File: src/rtl/ifetch_if.sv
// ifetch_if: bundles the instruction-memory read port, the decode-side
// delivery signals and the redirect/fault/status lines of the fetch unit.
// master = fetch unit side, slave = memory/decode/PC-logic side.
interface ifetch_if;
  logic [31:0] imem_addr;
  logic [31:0] imem_data;
  logic        stall;
  logic        redirect;
  logic [31:0] redirect_pc;
  logic [31:0] instr;
  logic [31:0] instr_pc;
  logic        instr_valid;
  logic        fault;
  logic [31:0] fault_pc;
  logic [31:0] fetch_count;

  modport master (
    output imem_addr,
    input  imem_data,
    input  stall,
    input  redirect,
    input  redirect_pc,
    output instr,
    output instr_pc,
    output instr_valid,
    output fault,
    output fault_pc,
    output fetch_count
  );

  modport slave (
    input  imem_addr,
    output imem_data,
    output stall,
    output redirect,
    output redirect_pc,
    input  instr,
    input  instr_pc,
    input  instr_valid,
    input  fault,
    input  fault_pc,
    input  fetch_count
  );
endinterface

File: src/rtl/ifetch.sv
// ifetch: instruction fetch unit driving a 1-cycle-latency instruction memory.
// rsp_pc_r tracks which address the word on imem_data belongs to; a stall
// simply re-reads that address, so no skid buffer is required.
// Optional feature: define IFETCH_ALIGN_CHECK_EN to fault on misaligned
// redirect/reset targets; otherwise those targets are forced word-aligned.
module ifetch #(
  parameter logic [31:0] RESET_PC   = 32'h0000_0000,
  parameter int unsigned IMEM_BYTES = 128
) (
  input logic      clk,
  input logic      rst,
  ifetch_if.master bus
);

  typedef enum logic [1:0] {
    BOOT  = 2'd0,
    RUN   = 2'd1,
    FAULT = 2'd2
  } state_t;

  localparam logic [31:0] LAST_WORD = 32'(IMEM_BYTES) - 32'd4;

  // Address is outside the memory (or misaligned when checking is enabled).
  function automatic logic addr_bad(input logic [31:0] addr);
    logic bad;
    bad = (addr > LAST_WORD);
`ifdef IFETCH_ALIGN_CHECK_EN
    bad = bad | (addr[1:0] != 2'b00);
`endif
    return bad;
  endfunction

  // Redirect/reset targets: passed through when alignment is checked,
  // otherwise the byte offset is dropped.
  function automatic logic [31:0] align_addr(input logic [31:0] addr);
`ifdef IFETCH_ALIGN_CHECK_EN
    return addr;
`else
    return {addr[31:2], 2'b00};
`endif
  endfunction

  state_t      state_r, state_nxt_s;
  logic [31:0] rsp_pc_r, rsp_pc_nxt_s;
  logic        rsp_valid_r, rsp_valid_nxt_s;
  logic [31:0] instr_r, instr_nxt_s;
  logic [31:0] instr_pc_r, instr_pc_nxt_s;
  logic        instr_valid_r, instr_valid_nxt_s;
  logic        fault_r, fault_nxt_s;
  logic [31:0] fault_pc_r, fault_pc_nxt_s;
  logic [31:0] fetch_count_r, fetch_count_nxt_s;
  logic [31:0] addr_s;
  logic [31:0] redir_tgt_s;
  logic        take_s;
  logic        squash_s;

  // Next-state, memory address and output-register next values.
  always_comb begin
    state_nxt_s       = state_r;
    rsp_pc_nxt_s      = rsp_pc_r;
    rsp_valid_nxt_s   = rsp_valid_r;
    fault_nxt_s       = fault_r;
    fault_pc_nxt_s    = fault_pc_r;
    addr_s            = rsp_pc_r;
    squash_s          = 1'b0;
    redir_tgt_s       = align_addr(bus.redirect_pc);
    take_s            = rsp_valid_r & ~bus.stall;

    case (state_r)
      BOOT: begin
        addr_s = align_addr(RESET_PC);
        if (addr_bad(addr_s)) begin
          state_nxt_s     = FAULT;
          fault_nxt_s     = 1'b1;
          fault_pc_nxt_s  = addr_s;
          rsp_valid_nxt_s = 1'b0;
          squash_s        = 1'b1;
        end else begin
          state_nxt_s     = RUN;
          rsp_pc_nxt_s    = addr_s;
          rsp_valid_nxt_s = 1'b1;
        end
      end
      RUN: begin
        if (bus.redirect) begin
          addr_s = redir_tgt_s;
        end else if (take_s) begin
          addr_s = rsp_pc_r + 32'd4;
        end else begin
          addr_s = rsp_pc_r;
        end
        rsp_pc_nxt_s = addr_s;
        if (addr_bad(addr_s)) begin
          state_nxt_s     = FAULT;
          fault_nxt_s     = 1'b1;
          fault_pc_nxt_s  = addr_s;
          rsp_valid_nxt_s = 1'b0;
          squash_s        = 1'b1;
        end else begin
          rsp_valid_nxt_s = 1'b1;
        end
      end
      FAULT: begin
        squash_s = 1'b1;
        if (bus.redirect) begin
          addr_s = redir_tgt_s;
          if (addr_bad(addr_s)) begin
            fault_pc_nxt_s = addr_s;
          end else begin
            state_nxt_s     = RUN;
            rsp_pc_nxt_s    = addr_s;
            rsp_valid_nxt_s = 1'b1;
            fault_nxt_s     = 1'b0;
          end
        end else begin
          addr_s = fault_pc_r;
        end
      end
      default: begin
        state_nxt_s     = BOOT;
        rsp_valid_nxt_s = 1'b0;
        squash_s        = 1'b1;
      end
    endcase

    // Delivery to decode: redirect/fault squash first, then load, else hold.
    instr_nxt_s       = instr_r;
    instr_pc_nxt_s    = instr_pc_r;
    instr_valid_nxt_s = instr_valid_r;
    if (bus.redirect || squash_s) begin
      instr_valid_nxt_s = 1'b0;
    end else if (!bus.stall) begin
      instr_nxt_s       = bus.imem_data;
      instr_pc_nxt_s    = rsp_pc_r;
      instr_valid_nxt_s = rsp_valid_r;
    end else begin
      instr_valid_nxt_s = instr_valid_r;
    end

    if (instr_valid_nxt_s && !(bus.stall && !bus.redirect && !squash_s)) begin
      fetch_count_nxt_s = fetch_count_r + 32'd1;
    end else begin
      fetch_count_nxt_s = fetch_count_r;
    end
  end

  // State and output registers with synchronous reset.
  always_ff @(posedge clk) begin
    if (rst) begin
      state_r       <= BOOT;
      rsp_pc_r      <= 32'h0000_0000;
      rsp_valid_r   <= 1'b0;
      instr_r       <= 32'h0000_0000;
      instr_pc_r    <= 32'h0000_0000;
      instr_valid_r <= 1'b0;
      fault_r       <= 1'b0;
      fault_pc_r    <= 32'h0000_0000;
      fetch_count_r <= 32'h0000_0000;
    end else begin
      state_r       <= state_nxt_s;
      rsp_pc_r      <= rsp_pc_nxt_s;
      rsp_valid_r   <= rsp_valid_nxt_s;
      instr_r       <= instr_nxt_s;
      instr_pc_r    <= instr_pc_nxt_s;
      instr_valid_r <= instr_valid_nxt_s;
      fault_r       <= fault_nxt_s;
      fault_pc_r    <= fault_pc_nxt_s;
      fetch_count_r <= fetch_count_nxt_s;
    end
  end

  assign bus.imem_addr   = addr_s;
  assign bus.instr       = instr_r;
  assign bus.instr_pc    = instr_pc_r;
  assign bus.instr_valid = instr_valid_r;
  assign bus.fault       = fault_r;
  assign bus.fault_pc    = fault_pc_r;
  assign bus.fetch_count = fetch_count_r;

endmodule

File: src/flat_wrapper.sv
// flat-port wrapper written by rule: the top's interface ports become plain ports
module ifetch_flat 
#(
  parameter logic [31:0] RESET_PC   = 32'h0000_0000,
  parameter int unsigned IMEM_BYTES = 128
)
  (clk, rst, bus_imem_addr, bus_imem_data, bus_stall, bus_redirect, bus_redirect_pc, bus_instr, bus_instr_pc, bus_instr_valid, bus_fault, bus_fault_pc, bus_fetch_count);
  ifetch_if bus_i ();
  input logic clk;
  input logic rst;
  output wire logic [$bits(bus_i.imem_addr)-1:0] bus_imem_addr;
  input wire logic [$bits(bus_i.imem_data)-1:0] bus_imem_data;
  input wire logic [$bits(bus_i.stall)-1:0] bus_stall;
  input wire logic [$bits(bus_i.redirect)-1:0] bus_redirect;
  input wire logic [$bits(bus_i.redirect_pc)-1:0] bus_redirect_pc;
  output wire logic [$bits(bus_i.instr)-1:0] bus_instr;
  output wire logic [$bits(bus_i.instr_pc)-1:0] bus_instr_pc;
  output wire logic [$bits(bus_i.instr_valid)-1:0] bus_instr_valid;
  output wire logic [$bits(bus_i.fault)-1:0] bus_fault;
  output wire logic [$bits(bus_i.fault_pc)-1:0] bus_fault_pc;
  output wire logic [$bits(bus_i.fetch_count)-1:0] bus_fetch_count;
  assign bus_imem_addr = bus_i.imem_addr;
  assign bus_i.imem_data = bus_imem_data;
  assign bus_i.stall = bus_stall;
  assign bus_i.redirect = bus_redirect;
  assign bus_i.redirect_pc = bus_redirect_pc;
  assign bus_instr = bus_i.instr;
  assign bus_instr_pc = bus_i.instr_pc;
  assign bus_instr_valid = bus_i.instr_valid;
  assign bus_fault = bus_i.fault;
  assign bus_fault_pc = bus_i.fault_pc;
  assign bus_fetch_count = bus_i.fetch_count;
  ifetch #(.RESET_PC(RESET_PC), .IMEM_BYTES(IMEM_BYTES)) u_core (.clk(clk), .rst(rst), .bus(bus_i));
endmodule
File: config.mk
export PLATFORM = asap7
export DESIGN_NAME = ifetch_flat
export DESIGN_NICKNAME = d
export VERILOG_FILES = /design/src/rtl/ifetch_if.sv /design/src/rtl/ifetch.sv /design/src/flat_wrapper.sv
export SDC_FILE = /design/constraint.sdc
export NUM_CORES = 1
export LEC_CHECK = 0
export ABC_CLOCK_PERIOD_IN_PS = 738
export BUFFER_PORTS_ARGS = -buffer_cell BUFx2_ASAP7_75t_R
export CORE_MARGIN = 2
export CORE_UTILIZATION = 61
export CORNER = BC
export CTS_CLUSTER_SIZE = 40
export DETAILED_ROUTE_END_ITERATION = 7
export PLACE_DENSITY = 0.88
export SKIP_CTS_REPAIR_TIMING = 1
export SLEW_MARGIN = 15
export SYNTH_ARGS = -nofsm -noshare
export SYNTH_HDL_FRONTEND = slang
export SYNTH_SLANG_ARGS = --single-unit
File: constraint.sdc
# times in ps, capacitances in fF
create_clock -name clk -period 738 [get_ports clk]
set_input_delay 147.6 -clock clk [delete_from_list [all_inputs] [get_ports clk]]
set_output_delay 147.6 -clock clk [all_outputs]
set_load 2 [all_outputs]
==> summary.txt, run 1 <==
status: completed
synthesized netlist cell count: 1,240
die area: 383.4 µm²
Synth top cells by count: DFFHQNx1 (165), INVx1 (153), OA21x2 (125)
Hold WC Path Type: flop to flop
fmax: 1.657 GHz
Worst-path clk slew: 14 ps
CTS Buf Count: 17
layout cell share with drive strength beyond 1: 38.26%
largest net degree at the start of global routing: 107
Leak Pwr: 103.3 nW
CTS root buffer: BUFx4
Ys Warns: 1
Global Route Usage Sum: 12.24%
Area Overhead vs Synth: 13.32%
Synth Net Count: 1,308
vias in the first global route: 11,090
CP Data Arrival Time: 456 ps
Crit Path Category: input port to output port
drt wl/cell: 2.663 µm
Tmin final: 603.4 ps
grt ovf: 0
Final #Nets: 1,462
Max Buffers Root-to-Sink: 2
DRC viols: 0
Synth Register Bits: 165
Cell Pwr Density: 6799 mW/mm²
crit share post-route: 81.77%
final hold viol count: 0
Post-Route WL: 4047 µm
CTS Sinks: 165
crit end category: output port
htree depth: 4
max_cap viols: 0
GPL Wtd Cong: 0.6101
DP Wirelength: 2847 µm
Post-Route Utilization: 70.35%
Startpoint Class: input port
most frequent cell after synthesis: DFFHQNx1
core area: 238.5 µm²
first-pass GRT wire length: 6122 µm
Netlist Area Pre-Place: 148.1 µm²
Setup Total Neg Slack: 0 ps
DR iter-0 viols: 383
IO Pins: 230
share of the synthesized area in the top cell type: 32.49%
clock tree from TritonCTS: built
Post-synth ARST share: 0%
Tightest Pin Transition: 207.5 ps
Synth Area per Inst: 0.1194 µm²
area leader, netlist: DFFHQNx1
sequential-to-total area share from yosys stat: 32.49%
ant diodes: 0
ANT nets after route: 0
Distinct cells, synth: 33
Chip Width: 19.58 µm
Worst Path Max Fanout: 18
# rows: 57
# setup viols final: 0
Reg2Reg Setup Slack: 231 ps
port bufs: 227
detailed-routing iteration count for the pre-antenna-repair pass: 4
via count: 12,970
main flop type after synthesis: DFFHQNx1
critical path required time: 590 ps
max-slew violations: 0
initial core utilization: 62.08%
worst-skew pair later-pin latency: 65 ps
Rel. slew slack: 35.16%
Die Span Y: 19.58 µm
clk_skew: 5.183 ps
RSZ-0062 raised after global routing: false
VDD IR-drop max: 3.095 mV
number of vias per cell: 8.534
synth top area cells: DFFHQNx1 (32%), OA21x2 (8.6%), AO21x1 (6.1%)
report_power, final:
part / switching (mW) / leakage, nW / total [mW] / internal [mW]
logic: 0.208 / 70.7 / 0.369 / 0.161
clock network: 0.149 / 5.63 / 0.354 / 0.205
registers: 0.0275 / 27.0 / 0.418 / 0.391
worst max-delay path, stage by stage:
cell and delay, ps:
BUFx2 19, OR5x1 34, BUFx3 24, OR5x1 78
OR4x1 42, XNOR2x2 22, OAI21x1 15, NAND2x1 24
OAI21x1 15, BUFx2 20
state kept, by name, summed over array words and instances, names as in the netlist:
register	flops
u_core.bus.instr_valid	1
u_core.bus.instr_pc	32
u_core.bus.fault	1
u_core.rsp_pc_r	32
u_core.rsp_valid_r	1
u_core.state_r	2
u_core.bus.fetch_count	32
u_core.bus.fault_pc	32
u_core.bus.instr	32
metrics by stage:
step	instance area (µm²)	hold slack (ps)	power, mW	instances	worst slack (ps)
5_1_grt	167.8	37.26	1.165	1520	126.7
3_3_place_gp	161.0	35.99	0.7881	1488	122.0
4_1_cts	167.6	36.49	1.135	1519	142.8
2_1_floorplan	148.1	35.13	0.7153	1240	217.1
6_report	167.8	36.17	1.141	1520	134.6
3_5_place_dp	161.0	36.20	0.7915	1488	116.0
path summary, 6_finish.rpt:
path                                              from                                    to  depth (start not counted)
hold / removal    u_core.bus.instr_pc[21]$_SDFFE_PP0P_  u_core.bus.instr_pc[21]$_SDFFE_PP0P_                          1
hold reg to reg   u_core.bus.instr_pc[21]$_SDFFE_PP0P_  u_core.bus.instr_pc[21]$_SDFFE_PP0P_                          1
setup reg to reg       u_core.rsp_pc_r[3]$_SDFFE_PP0P_  u_core.bus.instr_pc[29]$_SDFFE_PP0P_                         11
setup / recovery                             bus_stall                     bus_imem_addr[31]                         10
routing by layer:
layer  wire length [µm]  GRT usage, %  part of all wire (%)
M7                    0             0                     0
M3                 1852         23.33                    46
M4                  624         4.818                    15
M6                    0             0                     0
M5                  165         3.182                   4.1
M2                 1405         28.52                    35
layout make-up:
type	instances	area [µm²]
Inverter	153	6.707
Clock buffer	23	5.103
Multi-Input combinational cell	818	85.22
Timing Repair Buffer	239	17.83
Clock inverter	8	1.487
Fill cell	1247	70.71
Sequential cell	165	48.13
Tap cell	114	3.324
logic make-up (layout without fill, tap and decap cells):
logic type | Yosys count | in the layout | synth area share [%]
AO/OA/AOI/OAI | 458 | 458 | 34.36
buffers and inverters | 257 | 423 | 9.955
XOR/XNOR | 5 | 5 | 0.5416
flip-flops | 165 | 165 | 32.49
AND/OR/NAND/NOR | 355 | 355 | 22.65
cell usage in the layout (no fill, tap or decap), types with 2 or more instances in the layout:
master | netlist | layout
AND4x1 | 22 | 22
INVx5 | 0 | 3
OA211x2 | 60 | 60
INVx1 | 153 | 152
AOI21x1 | 62 | 62
XNOR2x2 | 5 | 5
NOR2x1 | 23 | 23
OAI21x1 | 60 | 60
AOI22x1 | 7 | 7
OR4x1 | 34 | 34
AO22x1 | 10 | 10
AOI211x1 | 2 | 2
DFFHQNx1 | 165 | 164
AND5x1 | 8 | 8
BUFx3 | 12 | 9
BUFx2 | 88 | 228
AND2x2 | 16 | 16
AO21x1 | 103 | 103
BUFx24 | 0 | 3
NAND2x1 | 75 | 75
OA31x2 | 9 | 9
AO31x2 | 3 | 3
OR2x2 | 44 | 44
AO221x1 | 8 | 8
BUFx10 | 0 | 17
NAND3x1 | 2 | 2
BUFx6f | 4 | 2
CKINVDCx5p33 | 0 | 2
NOR3x1 | 8 | 8
OA22x2 | 3 | 3
OAI22x1 | 4 | 4
OR3x1 | 55 | 55
OA21x2 | 125 | 125
OR5x1 | 24 | 24
AND3x1 | 44 | 44
Power figures use the tool's default switching activity.
==> run 2, diff against run 1 <==
- ABC_AREA: default -> 1
- ABC_CLOCK_PERIOD_IN_PS: 738 -> 530
- CORE_UTILIZATION: 61 -> 53
- PLACE_DENSITY: 0.88 -> 0.8
- clock period: 738 -> 530 ps (I/O delays scaled with it)
==> run 2 against run 1 <==
Net effect:
- design area up 20%
- total power up 53%
- worst setup slack worse by 74 ps
- core utilization down 10 points
- sequential power up 44%
- clock power up 29%
- highest routed layer unchanged
==> summary.txt, run 2 <==
status: completed
Post-synth ARST share: 0%
largest net degree at the start of global routing: 61
DR iter-0 viols: 318
critical path required time: 424 ps
CP Data Arrival Time: 363 ps
crit share post-route: 88.52%
Reg2Reg Setup Slack: 126 ps
CTS root buffer: BUFx4
fmax: 2.131 GHz
Synth top cells by count: INVx1 (237), NOR2x1 (170), DFFHQNx1 (165)
Netlist Area Pre-Place: 181.7 µm²
Area Overhead vs Synth: 10.45%
CTS Buf Count: 17
VDD IR-drop max: 2.684 mV
# rows: 67
number of vias per cell: 7.261
first-pass GRT wire length: 6635 µm
area leader, netlist: DFFHQNx1
worst-skew pair later-pin latency: 65 ps
max_cap viols: 0
ant diodes: 0
Rel. slew slack: 38.69%
Die Span Y: 22.51 µm
Synth Area per Inst: 0.1176 µm²
ANT nets after route: 0
fillers: 1,703
max-slew violations: 0
most common library cell in the layout ignoring fill and taps: INVx1
footprint of the multi-input gates: 113.5 µm²
sequential cell area: 48.11 µm²
Tmin final: 469.2 ps
final hold slack: 37.01 ps
DP Area: 194.7 µm²
main flop type after synthesis: DFFHQNx1
Synth Register Bits: 165
Tightest Pin Transition: 196.2 ps
Post-Route WL: 4366 µm
sequential-to-total area share from yosys stat: 26.49%
Max Buffers Root-to-Sink: 2
DRC viols: 0
crit end category: output port
clk_skew: 4.316 ps
Worst Path Max Fanout: 22
most frequent cells in the layout: INVx1 (236), BUFx2 (227), NOR2x1 (170)
design area: 200.6 µm²
Leak Pwr: 128.5 nW
Final #Nets: 1,787
via count: 13,540
synth top area cells: DFFHQNx1 (26%), OAI21x1 (9.4%), NOR2x1 (8.2%)
final hold viol count: 0
clock tree from TritonCTS: built
Crit Path Category: flop to output port
Cell Pwr Density: 8680 mW/mm²
vias in the first global route: 12,220
most frequent cell after synthesis: INVx1
Worst-path clk slew: 13 ps
Startpoint Class: flop
Distinct cells, synth: 36
Ys Warns: 1
worst slack, placed: 59.30 ps
share of the synthesized area in the top cell type: 26.49%
die area: 506.8 µm²
port bufs: 227
grt ovf: 0
DP Wirelength: 3454 µm
layout cell share with drive strength beyond 1: 31.60%
post-route worst setup slack: 60.84 ps
Setup Total Neg Slack: 0 ps
CTS Sinks: 165
Global Route Usage Sum: 10.19%
Chip Width: 22.51 µm
GPL Wtd Cong: 0.5952
drt wl/cell: 2.341 µm
core area: 333.1 µm²
initial core utilization: 54.53%
Hold WC Path Type: flop to flop
IO Pins: 230
htree depth: 4
detailed-routing iteration count for the pre-antenna-repair pass: 4
synthesized netlist cell count: 1,545
# setup viols final: 0
RSZ-0062 raised after global routing: false
Synth Net Count: 1,613
-- run 2: changes by cell type after synthesis, sizes merged, moves of 52 or more --
cell   before  now
AND2       16  157
INV       153  240
NOR2       23  235
OA21      125   17
OA211      60    0
OAI21      60  146
OR3        55    3
-- run 2: report_power, final --
group	internal (mW)	total [mW]	leakage, nW	switching [mW]
registers	0.562	0.603	26.9	0.0410
logic	0.295	0.683	96.5	0.388
clock network	0.260	0.455	5.04	0.195
total	1.12	1.74	129	0.625
-- run 2: layout make-up --
| cell class | instances | share of cell area (%) |
|---|---|---|
| Sequential cell | 165 | 23.98 |
| Timing Repair Buffer | 246 | 9.309 |
| Clock buffer | 25 | 2.420 |
| Inverter | 240 | 5.276 |
| Clock inverter | 6 | 0.5160 |
| Tap cell | 134 | 1.948 |
| Multi-Input combinational cell | 1049 | 56.55 |
-- run 2: per-layer routing --
metal | part of all wire, % | GRT usage (%) | wire length, µm | up-vias
M7 | 0 | 0 | 0 | -
M5 | 3.6 | 2.565 | 157 | 0
M3 | 45 | 19.31 | 1984 | 916
M1 | - | - | - | 5283
M2 | 37 | 23.44 | 1616 | 7184
M4 | 14 | 4.368 | 608 | 159
M6 | 0 | 0 | 0 | 0
-- run 2: metrics by stage --
stage	power, mW	cells	util [%]
final	1.741	1865	60.23
after global routing	1.792	1865	60.23
after CTS	1.748	1865	60.23
after detailed placement	1.300	1834	58.46
after global placement	1.295	1834	58.46
after floorplan	1.194	1545	-
-- run 2: path summary, 6_finish.rpt --
check / start / end / depth (start not counted)
max: u_core.state_r[1]$_SDFFE_PP0P_ / bus_imem_addr[13] / 6
min: u_core.bus.fetch_count[30]$_SDFFE_PP0P_ / u_core.bus.fetch_count[30]$_SDFFE_PP0P_ / 1
max reg2reg: u_core.rsp_pc_r[3]$_SDFFE_PP0P_ / u_core.bus.instr[1]$_SDFFE_PP0P_ / 16
min reg2reg: u_core.bus.fetch_count[30]$_SDFFE_PP0P_ / u_core.bus.fetch_count[30]$_SDFFE_PP0P_ / 1
-- run 2: critical path, cell delays in order (launching register included) --
cell	delay (ps)
DFFHQNx1	45
INVx1	14
NOR2x1	44
INVx1	107
NOR2x1	31
AO221x1	32
BUFx2	19
-- run 2: kinds of logic after synthesis --
| kind of cell | Yosys count | synth area share (%) |
|---|---|---|
| AND/OR/NAND/NOR | 643 | 37.51 |
| AO/OA/AOI/OAI | 390 | 23.54 |
| buffers and inverters | 331 | 11.05 |
| flip-flops | 165 | 26.49 |
| XOR/XNOR | 16 | 1.413 |
